Note: the PDK is modified. The flow below ran on ASAP7 with modified .lib files, in which the cells' delays, pin capacitances and power were randomly rescaled. The results are therefore not those of the original ASAP7. The other PDK files (.lef, .gds, wire RC) are unchanged.

## config.mk

```make
export PLATFORM = asap7
export DESIGN_NAME = transpose_ctrl
export DESIGN_NICKNAME = d
export VERILOG_FILES = /design/src/rtl/transpose_ctrl.sv
export SDC_FILE = /design/constraint.sdc
export NUM_CORES = 1
export LEC_CHECK = 0
export BUFFER_PORTS_ARGS = -buffer_cell BUFx2_ASAP7_75t_R
export CORE_MARGIN = 1.5
export CORE_UTILIZATION = 50
export CORNER = TC
export CTS_CLUSTER_SIZE = 24
export DETAILED_ROUTE_END_ITERATION = 8
export PLACE_DENSITY_LB_ADDON = 0.3
export SLEW_MARGIN = 25
export SYNTH_ARGS = -nofsm -noshare
export SYNTH_HDL_FRONTEND = slang
export SYNTH_SLANG_ARGS = --single-unit
export TC_NLDM_LIB_FILES = /design/modified/asap7sc7p5t_AO_RVT_TT_nldm_211120.lib /design/modified/asap7sc7p5t_INVBUF_RVT_TT_nldm_220122.lib /design/modified/asap7sc7p5t_OA_RVT_TT_nldm_211120.lib /design/modified/asap7sc7p5t_SIMPLE_RVT_TT_nldm_211120.lib /design/modified/asap7sc7p5t_SEQ_RVT_TT_nldm_220123.lib
```

## constraint.sdc

```tcl
# times in ps, capacitances in fF
create_clock -name clk -period 130 [get_ports clk]
set_input_delay 6.5 -clock clk [delete_from_list [all_inputs] [get_ports clk]]
set_output_delay 6.5 -clock clk [all_outputs]
set_load 2 [all_outputs]
```

## src/rtl/transpose_ctrl.sv

```systemverilog
// transpose_ctrl
//   Tile controller in front of transpose_memory_bank. Input tiles arrive one
//   row per beat and are written diagonally skewed across the NUM_PE banks.
//   Each tile is read back one column per beat and de-skewed, so the output
//   rows are the columns of the input tile (the transpose).
//
//   Optional feature macro: TRANSPOSE_CTRL_PINGPONG_EN
//     defined   : two tile buffers (base addresses 0 and NUM_PE), so tile k+1
//                 can be written while tile k drains.
//     undefined : one tile buffer at base 0; input stalls from the last row of
//                 a tile until that tile's last column read has issued.
//
// Ports
//   clk, rst              clock (rising edge), async active-low reset
//   in_valid/in_ready     input row handshake, in_data[j] = A[r][j]
//   out_valid/out_ready   output row handshake, out_data[i] = A[i][c]
//   out_last              marks the last output row of a tile
//   mem_wen, mem_write_*  bank write port (write on the handshake edge)
//   mem_ren, mem_read_*   bank read port (data returns one cycle after ren)
module transpose_ctrl #(
  parameter int DATA_WIDTH = 16,
  parameter int NUM_PE     = 4,
  parameter int ADDR_WIDTH = 3
) (
  input  logic                  clk,
  input  logic                  rst,
  input  logic                  in_valid,
  output logic                  in_ready,
  input  logic [DATA_WIDTH-1:0] in_data        [NUM_PE],
  output logic                  out_valid,
  input  logic                  out_ready,
  output logic [DATA_WIDTH-1:0] out_data       [NUM_PE],
  output logic                  out_last,
  output logic                  mem_wen,
  output logic [ADDR_WIDTH-1:0] mem_write_addr [NUM_PE],
  output logic [DATA_WIDTH-1:0] mem_write_data [NUM_PE],
  output logic                  mem_ren,
  output logic [ADDR_WIDTH-1:0] mem_read_addr  [NUM_PE],
  input  logic [DATA_WIDTH-1:0] mem_read_data  [NUM_PE]
);

  localparam int RW = $clog2(NUM_PE);
  localparam logic [RW-1:0] LAST_IDX = RW'(NUM_PE - 1);

`ifdef TRANSPOSE_CTRL_PINGPONG_EN
  localparam int NBUF = 2;
`else
  localparam int NBUF = 1;
`endif

  logic            wr_buf;
  logic            rd_buf;
  logic [NBUF-1:0] full_q, full_d;
  logic [RW-1:0]   wr_row_q, wr_row_d;
  logic [RW-1:0]   rd_col_q, rd_col_d;
  logic [RW-1:0]   col_q, col_d;
  logic            rd_pend_q, rd_pend_d;
  logic            wr_fire;
  logic            rd_issue;
  logic            wr_wrap;
  logic            rd_wrap;

  assign in_ready  = !full_q[wr_buf];
  assign wr_fire   = in_valid && in_ready;
  // A new column may be read when the pending row is idle or is leaving this
  // cycle; the bank then overwrites its read data on the same edge.
  assign rd_issue  = full_q[rd_buf] && (!rd_pend_q || out_ready);
  assign wr_wrap   = wr_fire && (wr_row_q == LAST_IDX);
  assign rd_wrap   = rd_issue && (rd_col_q == LAST_IDX);

  assign mem_wen   = wr_fire;
  assign mem_ren   = rd_issue;
  assign out_valid = rd_pend_q;
  assign out_last  = rd_pend_q && (col_q == LAST_IDX);

`ifdef TRANSPOSE_CTRL_PINGPONG_EN
  logic wr_buf_q, wr_buf_d;
  logic rd_buf_q, rd_buf_d;

  assign wr_buf = wr_buf_q;
  assign rd_buf = rd_buf_q;

  always_comb begin
    wr_buf_d = wr_buf_q;
    rd_buf_d = rd_buf_q;
    if (wr_wrap) wr_buf_d = ~wr_buf_q;
    if (rd_wrap) rd_buf_d = ~rd_buf_q;
  end

  always_ff @(posedge clk or negedge rst) begin
    if (!rst) begin
      wr_buf_q <= 1'b0;
      rd_buf_q <= 1'b0;
    end else begin
      wr_buf_q <= wr_buf_d;
      rd_buf_q <= rd_buf_d;
    end
  end
`else
  assign wr_buf = 1'b0;
  assign rd_buf = 1'b0;
`endif

  // Row r lands at address base+r; element j goes to bank (j+r) mod NUM_PE.
  // Column c is read from bank b at base+((b-c) mod NUM_PE), which puts A[i][c]
  // in bank (c+i) mod NUM_PE; the output mux rotates it back to lane i.
  always_comb begin
    logic [RW-1:0] k;
    k = '0;
    for (int b = 0; b < NUM_PE; b++) begin
      k                 = RW'(b) - wr_row_q;
      mem_write_addr[b] = ADDR_WIDTH'({wr_buf, wr_row_q});
      mem_write_data[b] = in_data[k];
      k                 = RW'(b) - rd_col_q;
      mem_read_addr[b]  = ADDR_WIDTH'({rd_buf, k});
      k                 = col_q + RW'(b);
      out_data[b]       = mem_read_data[k];
    end
  end

  // Set and clear of full always target different buffers when both fire,
  // because a buffer that is full cannot accept the write that would set it.
  always_comb begin
    wr_row_d  = wr_row_q;
    rd_col_d  = rd_col_q;
    col_d     = col_q;
    rd_pend_d = rd_pend_q;
    full_d    = full_q;
    if (wr_fire) wr_row_d = wr_row_q + 1'b1;
    if (wr_wrap) full_d[wr_buf] = 1'b1;
    if (rd_issue) begin
      col_d     = rd_col_q;
      rd_col_d  = rd_col_q + 1'b1;
      rd_pend_d = 1'b1;
    end else if (out_ready) begin
      rd_pend_d = 1'b0;
    end
    if (rd_wrap) full_d[rd_buf] = 1'b0;
  end

  always_ff @(posedge clk or negedge rst) begin
    if (!rst) begin
      wr_row_q  <= '0;
      rd_col_q  <= '0;
      col_q     <= '0;
      rd_pend_q <= 1'b0;
      full_q    <= '0;
    end else begin
      wr_row_q  <= wr_row_d;
      rd_col_q  <= rd_col_d;
      col_q     <= col_d;
      rd_pend_q <= rd_pend_d;
      full_q    <= full_d;
    end
  end

endmodule

```

## asap7_excerpts/config.mk

```make
# Some lines of asap7/config.mk
# A value set with ?= is a default, which the design's own settings replace.
export DONT_USE_CELLS          = *x1p*_ASAP7* *xp*_ASAP7*
export DONT_USE_CELLS          += SDF* ICG*
export MIN_ROUTING_LAYER       ?= M2
export MIN_CLK_ROUTING_LAYER   ?= M4
export MAX_ROUTING_LAYER       ?= M7
```

## asap7_excerpts/tech.lef

```lef
# Some lines of asap7/lef/asap7_tech_1x_201209.lef
LAYER M1
  TYPE ROUTING ;
  DIRECTION VERTICAL ;
  PITCH 0.036 ;
  WIDTH 0.018 ;
END M1
LAYER M2
  TYPE ROUTING ;
  DIRECTION HORIZONTAL ;
  WIDTH 0.018 ;
  PITCH 0.045 0.036 ;
END M2
LAYER M3
  TYPE ROUTING ;
  DIRECTION VERTICAL ;
  PITCH 0.036 ;
  WIDTH 0.018 ;
END M3
LAYER M4
  TYPE ROUTING ;
  DIRECTION HORIZONTAL ;
  PITCH 0.048 ;
  WIDTH 0.024 ;
END M4
LAYER M5
  TYPE ROUTING ;
  DIRECTION VERTICAL ;
  PITCH 0.048 ;
  WIDTH 0.024 ;
END M5
LAYER M6
  TYPE ROUTING ;
  DIRECTION HORIZONTAL ;
  PITCH 0.064 ;
  WIDTH 0.032 ;
END M6
LAYER M7
  TYPE ROUTING ;
  DIRECTION VERTICAL ;
  PITCH 0.064 ;
  WIDTH 0.032 ;
  TYPE ROUTING ;
  DIRECTION VERTICAL ;
END M7
# Some lines of asap7/lef/asap7sc7p5t_28_R_1x_220121a.lef
SITE asap7sc7p5t
  CLASS CORE ;
  SIZE 0.054 BY 0.270 ;
END asap7sc7p5t
```

## asap7_excerpts/setRC.tcl

```tcl
# Some lines of asap7/setRC.tcl
# Resistance in kohm and capacitance in fF, per um of wire. Final timing uses extracted values instead.
set_layer_rc -layer M2 -resistance 4.62311E-02 -capacitance 1.84542E-01
set_layer_rc -layer M3 -resistance 3.63251E-02 -capacitance 1.53955E-01
set_layer_rc -layer M4 -resistance 2.03083E-02 -capacitance 1.89434E-01
set_layer_rc -layer M5 -resistance 1.93005E-02 -capacitance 1.71593E-01
set_layer_rc -layer M6 -resistance 1.18619E-02 -capacitance 1.76146E-01
set_layer_rc -layer M7 -resistance 1.25311E-02 -capacitance 1.47030E-01
set_wire_rc -signal -resistance 3.23151E-02 -capacitance 1.73323E-01
set_wire_rc -clock -resistance 5.13971E-02 -capacitance 1.44549E-01
```

## asap7_excerpts/modified/cells.lib

```liberty
/* Modified .lib (not the original ASAP7 values) */
/* Excerpt of the modified library that the flow read. It holds, for a selection of cell families,
   the type with the most instances after synthesis. It also covers part of the worst setup path
   after synthesis. Some of that path's arcs have their delay table, with only the index points near
   the path's slews and loads. Of an arc's conditions, only those that set its delay on the path are
   kept. The other tables are samples, cut to their first index points. Units and nominal
   conditions, the same in each file, are given once. Everything else is left out. */
/* /design/modified/asap7sc7p5t_AO_RVT_TT_nldm_211120.lib (modified) */
library (asap7sc7p5t_AO_RVT_TT_nldm_211120) {
  delay_model : table_lookup;
  capacitive_load_unit (1,ff);
  leakage_power_unit : "1pW";
  time_unit : "1ps";
  voltage_unit : "1V";
  nom_voltage : 0.7;
  lu_table_template (delay_template_7x7_x1) {
    variable_1 : input_net_transition;
    variable_2 : total_output_net_capacitance;
  }
  cell (AOI21x1_ASAP7_75t_R) {
    area : 0.11664;
    leakage_power () {
      value : 148.542;
    }
    pin (Y) {
      direction : output;
      function : "(!A1 * !B) + (!A2 * !B)";
      timing () {
        related_pin : "A1";
        timing_sense : negative_unate;
        timing_type : combinational;
        cell_rise (delay_template_7x7_x1) {
          index_1 ("5, 10");
          index_2 ("0.36, 0.72, 1.44");
          values ( \
            "6.25023, 7.4191, 9.66507", \
            "7.20427, 8.36205, 10.6215" \
          );
        }
      }
    }
    pin (A1) {
      direction : input;
      capacitance : 1.00127;
    }
    pin (A2) {
      direction : input;
      capacitance : 0.86696;
    }
    pin (B) {
      direction : input;
      capacitance : 1.02093;
    }
  }
}
/* /design/modified/asap7sc7p5t_INVBUF_RVT_TT_nldm_220122.lib (modified) */
library (asap7sc7p5t_INVBUF_RVT_TT_nldm_211120) {
  lu_table_template (delay_template_7x7_x1) {
    variable_1 : input_net_transition;
    variable_2 : total_output_net_capacitance;
  }
  cell (BUFx2_ASAP7_75t_R) {
    area : 0.0729;
    leakage_power () {
      value : 184.175;
    }
    pin (Y) {
      direction : output;
      function : "A";
      timing () {
        related_pin : "A";
        timing_sense : positive_unate;
        timing_type : combinational;
        cell_rise (delay_template_7x7_x1) {
          index_1 ("5, 10");
          index_2 ("1.44, 2.88, 5.76");
          values ( \
            "10.969, 13.1166, 16.9866", \
            "12.1204, 14.2229, 18.1638" \
          );
        }
      }
    }
    pin (A) {
      direction : input;
      capacitance : 0.646478;
    }
  }
  cell (INVx1_ASAP7_75t_R) {
    area : 0.04374;
    leakage_power () {
      value : 87.4815;
    }
    pin (Y) {
      direction : output;
      function : "!A";
      timing () {
        related_pin : "A";
        timing_sense : negative_unate;
        timing_type : combinational;
        cell_rise (delay_template_7x7_x1) {
          index_1 ("5, 10, 20");
          index_2 ("0.72, 1.44");
          values ( \
            "4.3515, 6.19999", \
            "5.4806, 7.31802", \
            "7.30372, 9.61922" \
          );
        }
      }
    }
    pin (A) {
      direction : input;
      capacitance : 0.77491;
    }
  }
}
/* /design/modified/asap7sc7p5t_OA_RVT_TT_nldm_211120.lib (modified) */
library (asap7sc7p5t_OA_RVT_TT_nldm_211120) {
  lu_table_template (delay_template_7x7_x1) {
    variable_1 : input_net_transition;
    variable_2 : total_output_net_capacitance;
  }
  power_lut_template (power_template_7x7_x1) {
    variable_1 : input_transition_time;
    variable_2 : total_output_net_capacitance;
  }
  cell (OA211x2_ASAP7_75t_R) {
    area : 0.11664;
    leakage_power () {
      value : 196.473;
    }
    pin (Y) {
      direction : output;
      function : "(A1 * B * C) + (A2 * B * C)";
      timing () {
        related_pin : "A1";
        timing_sense : positive_unate;
        timing_type : combinational;
        cell_rise (delay_template_7x7_x1) {
          index_1 ("5, 10");
          index_2 ("1.44, 2.88");
          values ( \
            "14.848, 17.211", \
            "15.6433, 18.0093" \
          );
        }
      }
      internal_power () {
        related_pin : "C";
        when : "(!A1 * A2 * B)";
        rise_power (power_template_7x7_x1) {
          index_1 ("5, 10, 20");
          index_2 ("1.44, 2.88, 5.76");
          values ( \
            "0.31564, 0.326008, 0.339255", \
            "0.312334, 0.322936, 0.337092", \
            "0.30998, 0.319768, 0.333073" \
          );
        }
      }
    }
    pin (A1) {
      direction : input;
      capacitance : 0.517378;
    }
    pin (A2) {
      direction : input;
      capacitance : 0.547922;
    }
    pin (B) {
      direction : input;
      capacitance : 0.417441;
    }
    pin (C) {
      direction : input;
      capacitance : 0.428721;
    }
  }
}
/* /design/modified/asap7sc7p5t_SIMPLE_RVT_TT_nldm_211120.lib (modified) */
library (asap7sc7p5t_SIMPLE_RVT_TT_nldm_211120) {
  lu_table_template (delay_template_7x7_x1) {
    variable_1 : input_net_transition;
    variable_2 : total_output_net_capacitance;
  }
  power_lut_template (power_template_7x7_x1) {
    variable_1 : input_transition_time;
    variable_2 : total_output_net_capacitance;
  }
  cell (AND2x2_ASAP7_75t_R) {
    area : 0.08748;
    leakage_power () {
      value : 166.262;
    }
    pin (Y) {
      direction : output;
      function : "(A * B)";
      timing () {
        related_pin : "A";
        timing_sense : positive_unate;
        timing_type : combinational;
        cell_fall (delay_template_7x7_x1) {
          index_1 ("20, 40");
          index_2 ("1.44, 2.88, 5.76");
          values ( \
            "18.3021, 20.5427, 24.3421", \
            "23.0833, 25.3884, 29.2252" \
          );
        }
      }
      timing () {
        related_pin : "B";
        timing_sense : positive_unate;
        timing_type : combinational;
        cell_fall (delay_template_7x7_x1) {
          index_1 ("5, 10, 20");
          index_2 ("1.44, 2.88, 5.76");
          values ( \
            "13.6855, 15.9135, 19.728", \
            "14.9025, 17.1428, 20.9552", \
            "17.5482, 19.774, 23.5969" \
          );
        }
      }
    }
    pin (A) {
      direction : input;
      capacitance : 0.454326;
    }
    pin (B) {
      direction : input;
      capacitance : 0.494743;
    }
  }
  cell (NAND2x1_ASAP7_75t_R) {
    area : 0.08748;
    leakage_power () {
      value : 99.4467;
    }
    pin (Y) {
      direction : output;
      function : "(!A) + (!B)";
      timing () {
        related_pin : "A";
        timing_sense : negative_unate;
        timing_type : combinational;
        cell_rise (delay_template_7x7_x1) {
          index_1 ("5, 10");
          index_2 ("0.72, 1.44");
          values ( \
            "6.95266, 8.93867", \
            "8.10197, 10.1532" \
          );
        }
      }
      internal_power () {
        related_pin : "B";
        rise_power (power_template_7x7_x1) {
          index_1 ("5, 10, 20");
          index_2 ("0.72, 1.44, 2.88");
          values ( \
            "0.321866, 0.334669, 0.345039", \
            "0.309203, 0.319235, 0.330838", \
            "0.296677, 0.30431, 0.315871" \
          );
        }
      }
    }
    pin (A) {
      direction : input;
      capacitance : 1.21793;
    }
    pin (B) {
      direction : input;
      capacitance : 1.21811;
    }
  }
  cell (NOR2x2_ASAP7_75t_R) {
    area : 0.1458;
    leakage_power () {
      value : 210.081;
    }
    pin (Y) {
      direction : output;
      function : "(!A * !B)";
      timing () {
        related_pin : "A";
        timing_sense : negative_unate;
        timing_type : combinational;
        cell_rise (delay_template_7x7_x1) {
          index_1 ("5, 10, 20");
          index_2 ("1.44, 2.88");
          values ( \
            "6.22032, 8.1281", \
            "7.21505, 9.13519", \
            "8.78414, 10.9288" \
          );
        }
      }
      internal_power () {
        related_pin : "B";
        rise_power (power_template_7x7_x1) {
          index_1 ("5, 10");
          index_2 ("1.44, 2.88, 5.76");
          values ( \
            "0.519991, 0.526898, 0.535678", \
            "0.507605, 0.519803, 0.531063" \
          );
        }
      }
    }
    pin (A) {
      direction : input;
      capacitance : 1.7184;
    }
    pin (B) {
      direction : input;
      capacitance : 1.82524;
    }
  }
  cell (OR3x1_ASAP7_75t_R) {
    area : 0.08748;
    leakage_power () {
      value : 142.253;
    }
    pin (Y) {
      direction : output;
      function : "(A) + (B) + (C)";
      timing () {
        related_pin : "A";
        timing_sense : positive_unate;
        timing_type : combinational;
        cell_rise (delay_template_7x7_x1) {
          index_1 ("5, 10");
          index_2 ("0.72, 1.44, 2.88");
          values ( \
            "11.0429, 13.5829, 18.41", \
            "12.4337, 14.969, 19.8036" \
          );
        }
      }
    }
    pin (A) {
      direction : input;
      capacitance : 0.579679;
    }
    pin (B) {
      direction : input;
      capacitance : 0.542001;
    }
    pin (C) {
      direction : input;
      capacitance : 0.542281;
    }
  }
  cell (TIEHIx1_ASAP7_75t_R) {
    area : 0.04374;
    leakage_power () {
      value : 1.10481;
    }
    pin (H) {
      direction : output;
      function : "1";
    }
  }
  cell (XNOR2x2_ASAP7_75t_R) {
    area : 0.16038;
    leakage_power () {
      value : 392.651;
    }
    pin (Y) {
      direction : output;
      function : "(A * B) + (!A * !B)";
      timing () {
        related_pin : "B";
        timing_sense : negative_unate;
        timing_type : combinational;
        when : "!A";
        cell_rise (delay_template_7x7_x1) {
          index_1 ("5, 10, 20");
          index_2 ("1.44, 2.88");
          values ( \
            "25.0988, 28.038", \
            "26.4663, 29.3858", \
            "29.1228, 32.0644" \
          );
        }
      }
    }
    pin (A) {
      direction : input;
      capacitance : 0.982382;
    }
    pin (B) {
      direction : input;
      capacitance : 0.949751;
    }
  }
}
/* /design/modified/asap7sc7p5t_SEQ_RVT_TT_nldm_220123.lib (modified) */
library (asap7sc7p5t_SEQ_RVT_TT_nldm_220123) {
  lu_table_template (delay_template_7x7) {
    variable_1 : input_net_transition;
    variable_2 : total_output_net_capacitance;
  }
  cell (DFFASRHQNx1_ASAP7_75t_R) {
    area : 0.37908;
    leakage_power () {
      value : 311.639;
    }
    pin (QN) {
      direction : output;
      function : "IQN";
      timing () {
        related_pin : "CLK";
        timing_sense : non_unate;
        timing_type : rising_edge;
        cell_fall (delay_template_7x7) {
          index_1 ("5, 10, 20");
          index_2 ("5.76, 11.52");
          values ( \
            "56.4517, 71.582", \
            "57.6621, 72.7958", \
            "60.0164, 75.1513" \
          );
        }
      }
    }
    pin (CLK) {
      direction : input;
      capacitance : 0.462899;
    }
    pin (D) {
      direction : input;
      capacitance : 0.561679;
    }
    pin (RESETN) {
      direction : input;
      capacitance : 0.73979;
    }
    pin (SETN) {
      direction : input;
      capacitance : 1.07945;
    }
    ff (IQN,IQNN) {
      clear : "!SETN";
      clocked_on : "CLK";
      next_state : "!D";
      preset : "!RESETN";
    }
  }
}
```

(results with the modified .lib)
Yosys cells after proc, flatten, opt, wreduce, memory -nomap -nowiden
Index checks and enable logic that the tools add are counted.
Widths: inputs -> output; s select.
- divide/modulo/power cells: 0
- shift operators: 0
- $lt $le $gt $ge: 8
- muxes and demuxes: 28
- add/sub/neg operators: 13
- equality and inequality tests: 3
- multipliers: 0
- bitwise operators: 8
- reduce and logical (&&, ||, !) cells: 10
- operator list (kind ; count):
    $bmux 16 s2 ; 8
    $mux 16 ; 16
    $ge 3x3->1 const B ; 8
    $not 2->3 ; 8
    $sub 1x2->2 const A ; 4
    $sub 2x2->2 const A ; 4
    $add 2x1->2 const B ; 3
    $eq 2x2->1 const B ; 3
    $logic_and 1x1->1 ; 5
    $add 2x2->2 const B ; 2
    $mux 1 ; 4
    $reduce_bool 2->1 ; 2
    $logic_not 1->1 ; 2
    $logic_or 1x1->1 ; 1
- bits in read-only memories: 0
- register bits after elaboration: 8
- output and inout port bits: 157
- memory bits (writable): 0
- memories: 0
- logic and storage cells: 75
- input port bits: 132
- bits in latches: 0

Longest topological paths before layout
- word-level depth: 5
- mapped depth: 6
- mapped depth without buffers: 3

Worst setup path before layout
Ideal clock, no wire load.
- path type: reg2reg
- start point: register full_q
- end point: register wr_row_q[1]
- path slack: -2.6 ps
- stages on the path, launching flop included: 4
- required time: 116.9 ps
- buffers on the path: 0
- arrival: 119.6 ps
- library setup time: 13.1 ps
- period minus slack after synthesis: 132.6 ps
- path through: DFFASRHQNx1 > AND2x2 > AND2x2 > XNOR2x2
- cells in the longest elaborated chain, start to end: 2
- RTL lines (what ; line ; source):
    start: declaration ; 53 ; logic [NBUF-1:0] full_q, full_d;
    start signal: assignment ; 153 ; full_q <= full_d;
    $logic_not 1->1 ; 63 ; assign in_ready = !full_q[wr_buf];
    $logic_and 1x1->1 ; 64 ; assign wr_fire = in_valid && in_ready;
    named net mem_wen ; 34 ; output logic mem_wen,
    end signal: assignment ; 149 ; wr_row_q <= wr_row_d;
    end: declaration ; 54 ; logic [RW-1:0] wr_row_q, wr_row_d;
The timed path passes the listed nets, and every way through them passes these cells.
A chain may end at the register's enable or synchronous reset.

Cells and area after synthesis, for the excerpt's cell types
- cells by type (library cell ; count ; total area (um^2)):
    OA211x2 ; 256 ; 29.860
    INVx1 ; 137 ; 5.992
    NAND2x1 ; 128 ; 11.197
    NOR2x2 ; 99 ; 14.434
    BUFx2 ; 68 ; 4.957
    DFFASRHQNx1 ; 8 ; 3.033
    XNOR2x2 ; 4 ; 0.642
    OR3x1 ; 3 ; 0.262
    AND2x2 ; 2 ; 0.175
    AOI21x1 ; 1 ; 0.117
    TIEHIx1 ; 1 ; 0.044
    types not in the excerpt (11) ; 57 ; 6.313
    total ; 764 ; 77.026

Cell delays on the worst setup path before layout
Ideal clock, no wire load.
- path type: reg2reg
- launch clock arrival: 0.0 ps
- arc by arc (library cell ; timing arc ; edges ; slew at the input (ps) ; load capacitance (fF) ; arc delay (ps) ; output arrival (ps)):
    DFFASRHQNx1 ; CLK -> QN ; rise -> fall ; 0.0 ; 5.85 ; 55.5 ; 55.5
    AND2x2 ; A -> Y ; fall -> fall ; 39.9 ; 3.34 ; 26.0 ; 81.5
    AND2x2 ; B -> Y ; fall -> fall ; 12.0 ; 0.84 ; 14.5 ; 96.0
    XNOR2x2 ; B -> Y ; fall -> rise ; 6.0 ; 0.56 ; 23.6 ; 119.6
- arrival: 119.6 ps
- required time: 116.9 ps
- path slack: -2.6 ps

(results with the modified .lib)
==> flow_summary.json <==
{
  "ys_ff_latch": 8,
  "drt-pass1-iter-count": 4,
  "critPathMaxFanout": 32,
  "dp_hpwl_mm": 1.78,
  "max_slew_margin_pct": 81.6,
  "vias_per_cell": 7.20,
  "die_width_um": 15.4,
  "maxCapViolations": 0,
  "status": "finished, violations left",
  "core_area_um2": 150,
  "finalWirelength_mm": 2.27,
  "antenna_left": 0,
  "clkTransAtPathRegs_ps": 8,
  "fmax_mhz": 5630,
  "syn_area_per_cell_um2": 0.101,
  "place_area_um2": 97.8,
  "die-area_um2": 237,
  "use_m4_pct": 4.79,
  "cts-root-buf": "BUFx4",
  "yosysWarnings": 1,
  "cp_data_arrival_time_ps": 171,
  "fin_area_um2": 105,
  "grt_use_m3_pct": 20.2,
  "num_rows": 45,
  "worstPathRequired_ps": 124,
  "antennaDiodeCount": 0,
  "grt_pass1_wl_mm": 3.43,
  "clockBufferDepth": 2,
  "r2r_start": "wr_row_q[0]$_DFFE_PN0P_",
  "period_needed_ps": 177,
  "final-setup-viol-count": 140,
  "power_density_mw_per_mm2": 86600,
  "gp_congestion": 0.609,
  "grt_pass1_vias": 6999,
  "fin_hold_ws_ps": 0.498,
  "dr.first_iter.drc_count": 288,
  "grtUsagem2_pct": 21.9,
  "grt_max_degree": 65,
  "wl_per_cell_um": 2.02,
  "synth_top_area_share_pct": 38.8,
  "seq_area_frac_synth_pct": 3.94,
  "skew_ps": 0.968,
  "multi_input_area_um2": 61.9,
  "start_util_pct": 51.3,
  "r2r_end": "wr_row_q[1]$_DFFE_PN0P_",
  "tightest_slew_ps": 58.7,
  "dp.cells": 1097,
  "synth_area_um2": 77.0,
  "max-vdd-ir-drop_mv": 26.7,
  "slew_viol_final": 0,
  "end_kind": "primary output",
  "hp-start": "out_ready",
  "clk_latency_ps": 29,
  "final_net_count": 1169,
  "overflow": 0,
  "port_buffers": 280,
  "path_class": "flip-flop to primary output",
  "drive_gt1_share_pct": 71.7,
  "min_path_type": "input pin to flip-flop",
  "drc": 0,
  "postLayoutSetupSlackWorst_ps": -47.5,
  "violations": "setup timing",
  "leakagePower_nw": 112,
  "worst_hold_path.endpoint": "col_q[1]$_DFFE_PN0P_",
  "hold_viol": 0,
  "ctsHtreeMaxLevel": 1,
  "area.growth.synth_to_final_pct": 36.4,
  "reg2reg_depth": 5,
  "yosys.area.top_type": "OA211x2",
  "cts_tree": "built",
  "grt-busiest-layer": "M2",
  "rsz0062_at_grt": "yes",
  "num_vias": 8101,
  "crit_path_start_kind": "flip-flop",
  "regArea_um2": 3.03,
  "rrSetupSlack_ps": -5,
  "grt_use_total_pct": 10.6,
  "io_pins": 289,
  "numCtsBuffers": 3,
  "dp_worst_setup_slack_ps": -11.2,
  "die_height_um": 15.4,
  "fin_util_pct": 69.9,
  "fin_crit_sh_pct": 137,
  "final_cells": 1125,
  "synthTopCellsByArea": "OA211x2, NOR2x2, NAND2x1",
  "ys_types": 22,
  "fillerInstances": 818,
  "cts.sinks": 8,
  "synthCells": 764,
  "whs_path_depth": 4
}
[registers in the layout, indices dropped and copies added (netlist names)]
| register | flops |
|---|---|
| wr_row_q | 2 |
| full_q | 1 |
| out_valid | 1 |
| col_q | 2 |
| rd_col_q | 2 |
[per-stage QoR]
step | TNS, ps | total power, mW
after floorplan | 0 | 6.25
after global placement | -900 | 8.08
after detailed placement | -1026 | 8.10
after CTS | -4999 | 8.73
after global routing | -5717 | 9.37
final | -5415 | 9.09
[cells in the final DEF (no fill, tap or decap), types with 3 or more instances in the layout]
cell	synthesis	layout
BUFx10	0	4
BUFx12f	4	8
BUFx2	68	237
BUFx3	6	65
BUFx4	0	3
BUFx6f	8	21
DFFASRHQNx1	8	8
INVx1	137	134
NAND2x1	128	99
NAND2x2	0	29
NOR2x1	31	30
NOR2x2	99	100
OA211x2	256	256
OR3x1	3	3
TIEHIx1	1	8
TIELOx1	1	8
XNOR2x2	4	4
[how the worst max path moves through the flow]
stage / startpoint / slack (ps) / to / cells after the start
4_1_cts: wr_row_q[0]$_DFFE_PN0P_ / -41 / mem_write_data[23] / 6
6_report: col_q[1]$_DFFE_PN0P_ / -47 / out_data[11] / 6
2_1_floorplan: full_q$_DFFE_PN0P_ / 0.8 / wr_row_q[1]$_DFFE_PN0P_ / 3
3_5_place_dp: col_q[1]$_DFFE_PN0P_ / -11 / out_data[23] / 6
3_3_place_gp: col_q[1]$_DFFE_PN0P_ / -11 / out_data[23] / 6
5_1_grt: col_q[1]$_DFFE_PN0P_ / -48 / out_data[57] / 6
[layer usage]
| metal | share of wire (%) | up-vias | wire length [um] |
|---|---|---|---|
| M6 | 0 | 0 | 0 |
| M5 | 7.6 | 0 | 173 |
| M3 | 46 | 637 | 1040 |
| M2 | 34 | 4187 | 765 |
| M1 | - | 3112 | - |
| M4 | 13 | 165 | 294 |
| M7 | 0 | - | 0 |
[kinds of logic after synthesis]
| group | share of synthesized area, % |
|---|---|
| AND/OR/NAND/NOR | 37.6 |
| AO/OA/AOI/OAI | 39.4 |
| buffers and inverters | 17.9 |
| flip-flops | 3.94 |
| XOR/XNOR | 1.06 |
| other | 0.114 |
[critical path, stage by stage (launching register included)]
cell and delay (ps):
DFFASRHQNx1 45, BUFx6f 18, BUFx10 19, NAND2x1 13, OA211x2 17, NOR2x2 6, BUFx2 13
[repair_timing]
action	CTS	global route
endpoints found under the setup margin	139	142
cloned	6	4
setup buffers	4	11
pin swaps	15	5
hold buffers	3	0
endpoints found under the hold margin	8	0
gates resized for setup	79	44
[layout make-up]
type	instances	share of cell area [%]
Tap cell	90	2.50
Timing Repair Buffer	341	28.9
Sequential cell	8	2.89
Inverter	137	5.82
Multi-Input combinational cell	530	58.9
Tie cell	16	0.666
Clock buffer	3	0.291
[Yosys cell counts (all sizes together)]
cell / n
NAND2: 128
BUF: 87
TIEHI: 1
OR2: 1
NOR2: 130
DFFASRHQN: 8
XNOR2: 5
OR3: 3
OA22: 1
AND3: 1
AND2: 2
INV: 137
OA211: 256
OA21: 2
TIELO: 1
AOI21: 1
[power breakdown]
part           internal [mW]  switching (mW)  total [mW]
logic                   5.42            3.40        8.82
clock network         0.0647          0.0256      0.0902
registers              0.149          0.0361       0.185
(Power assumes the default switching activity.)
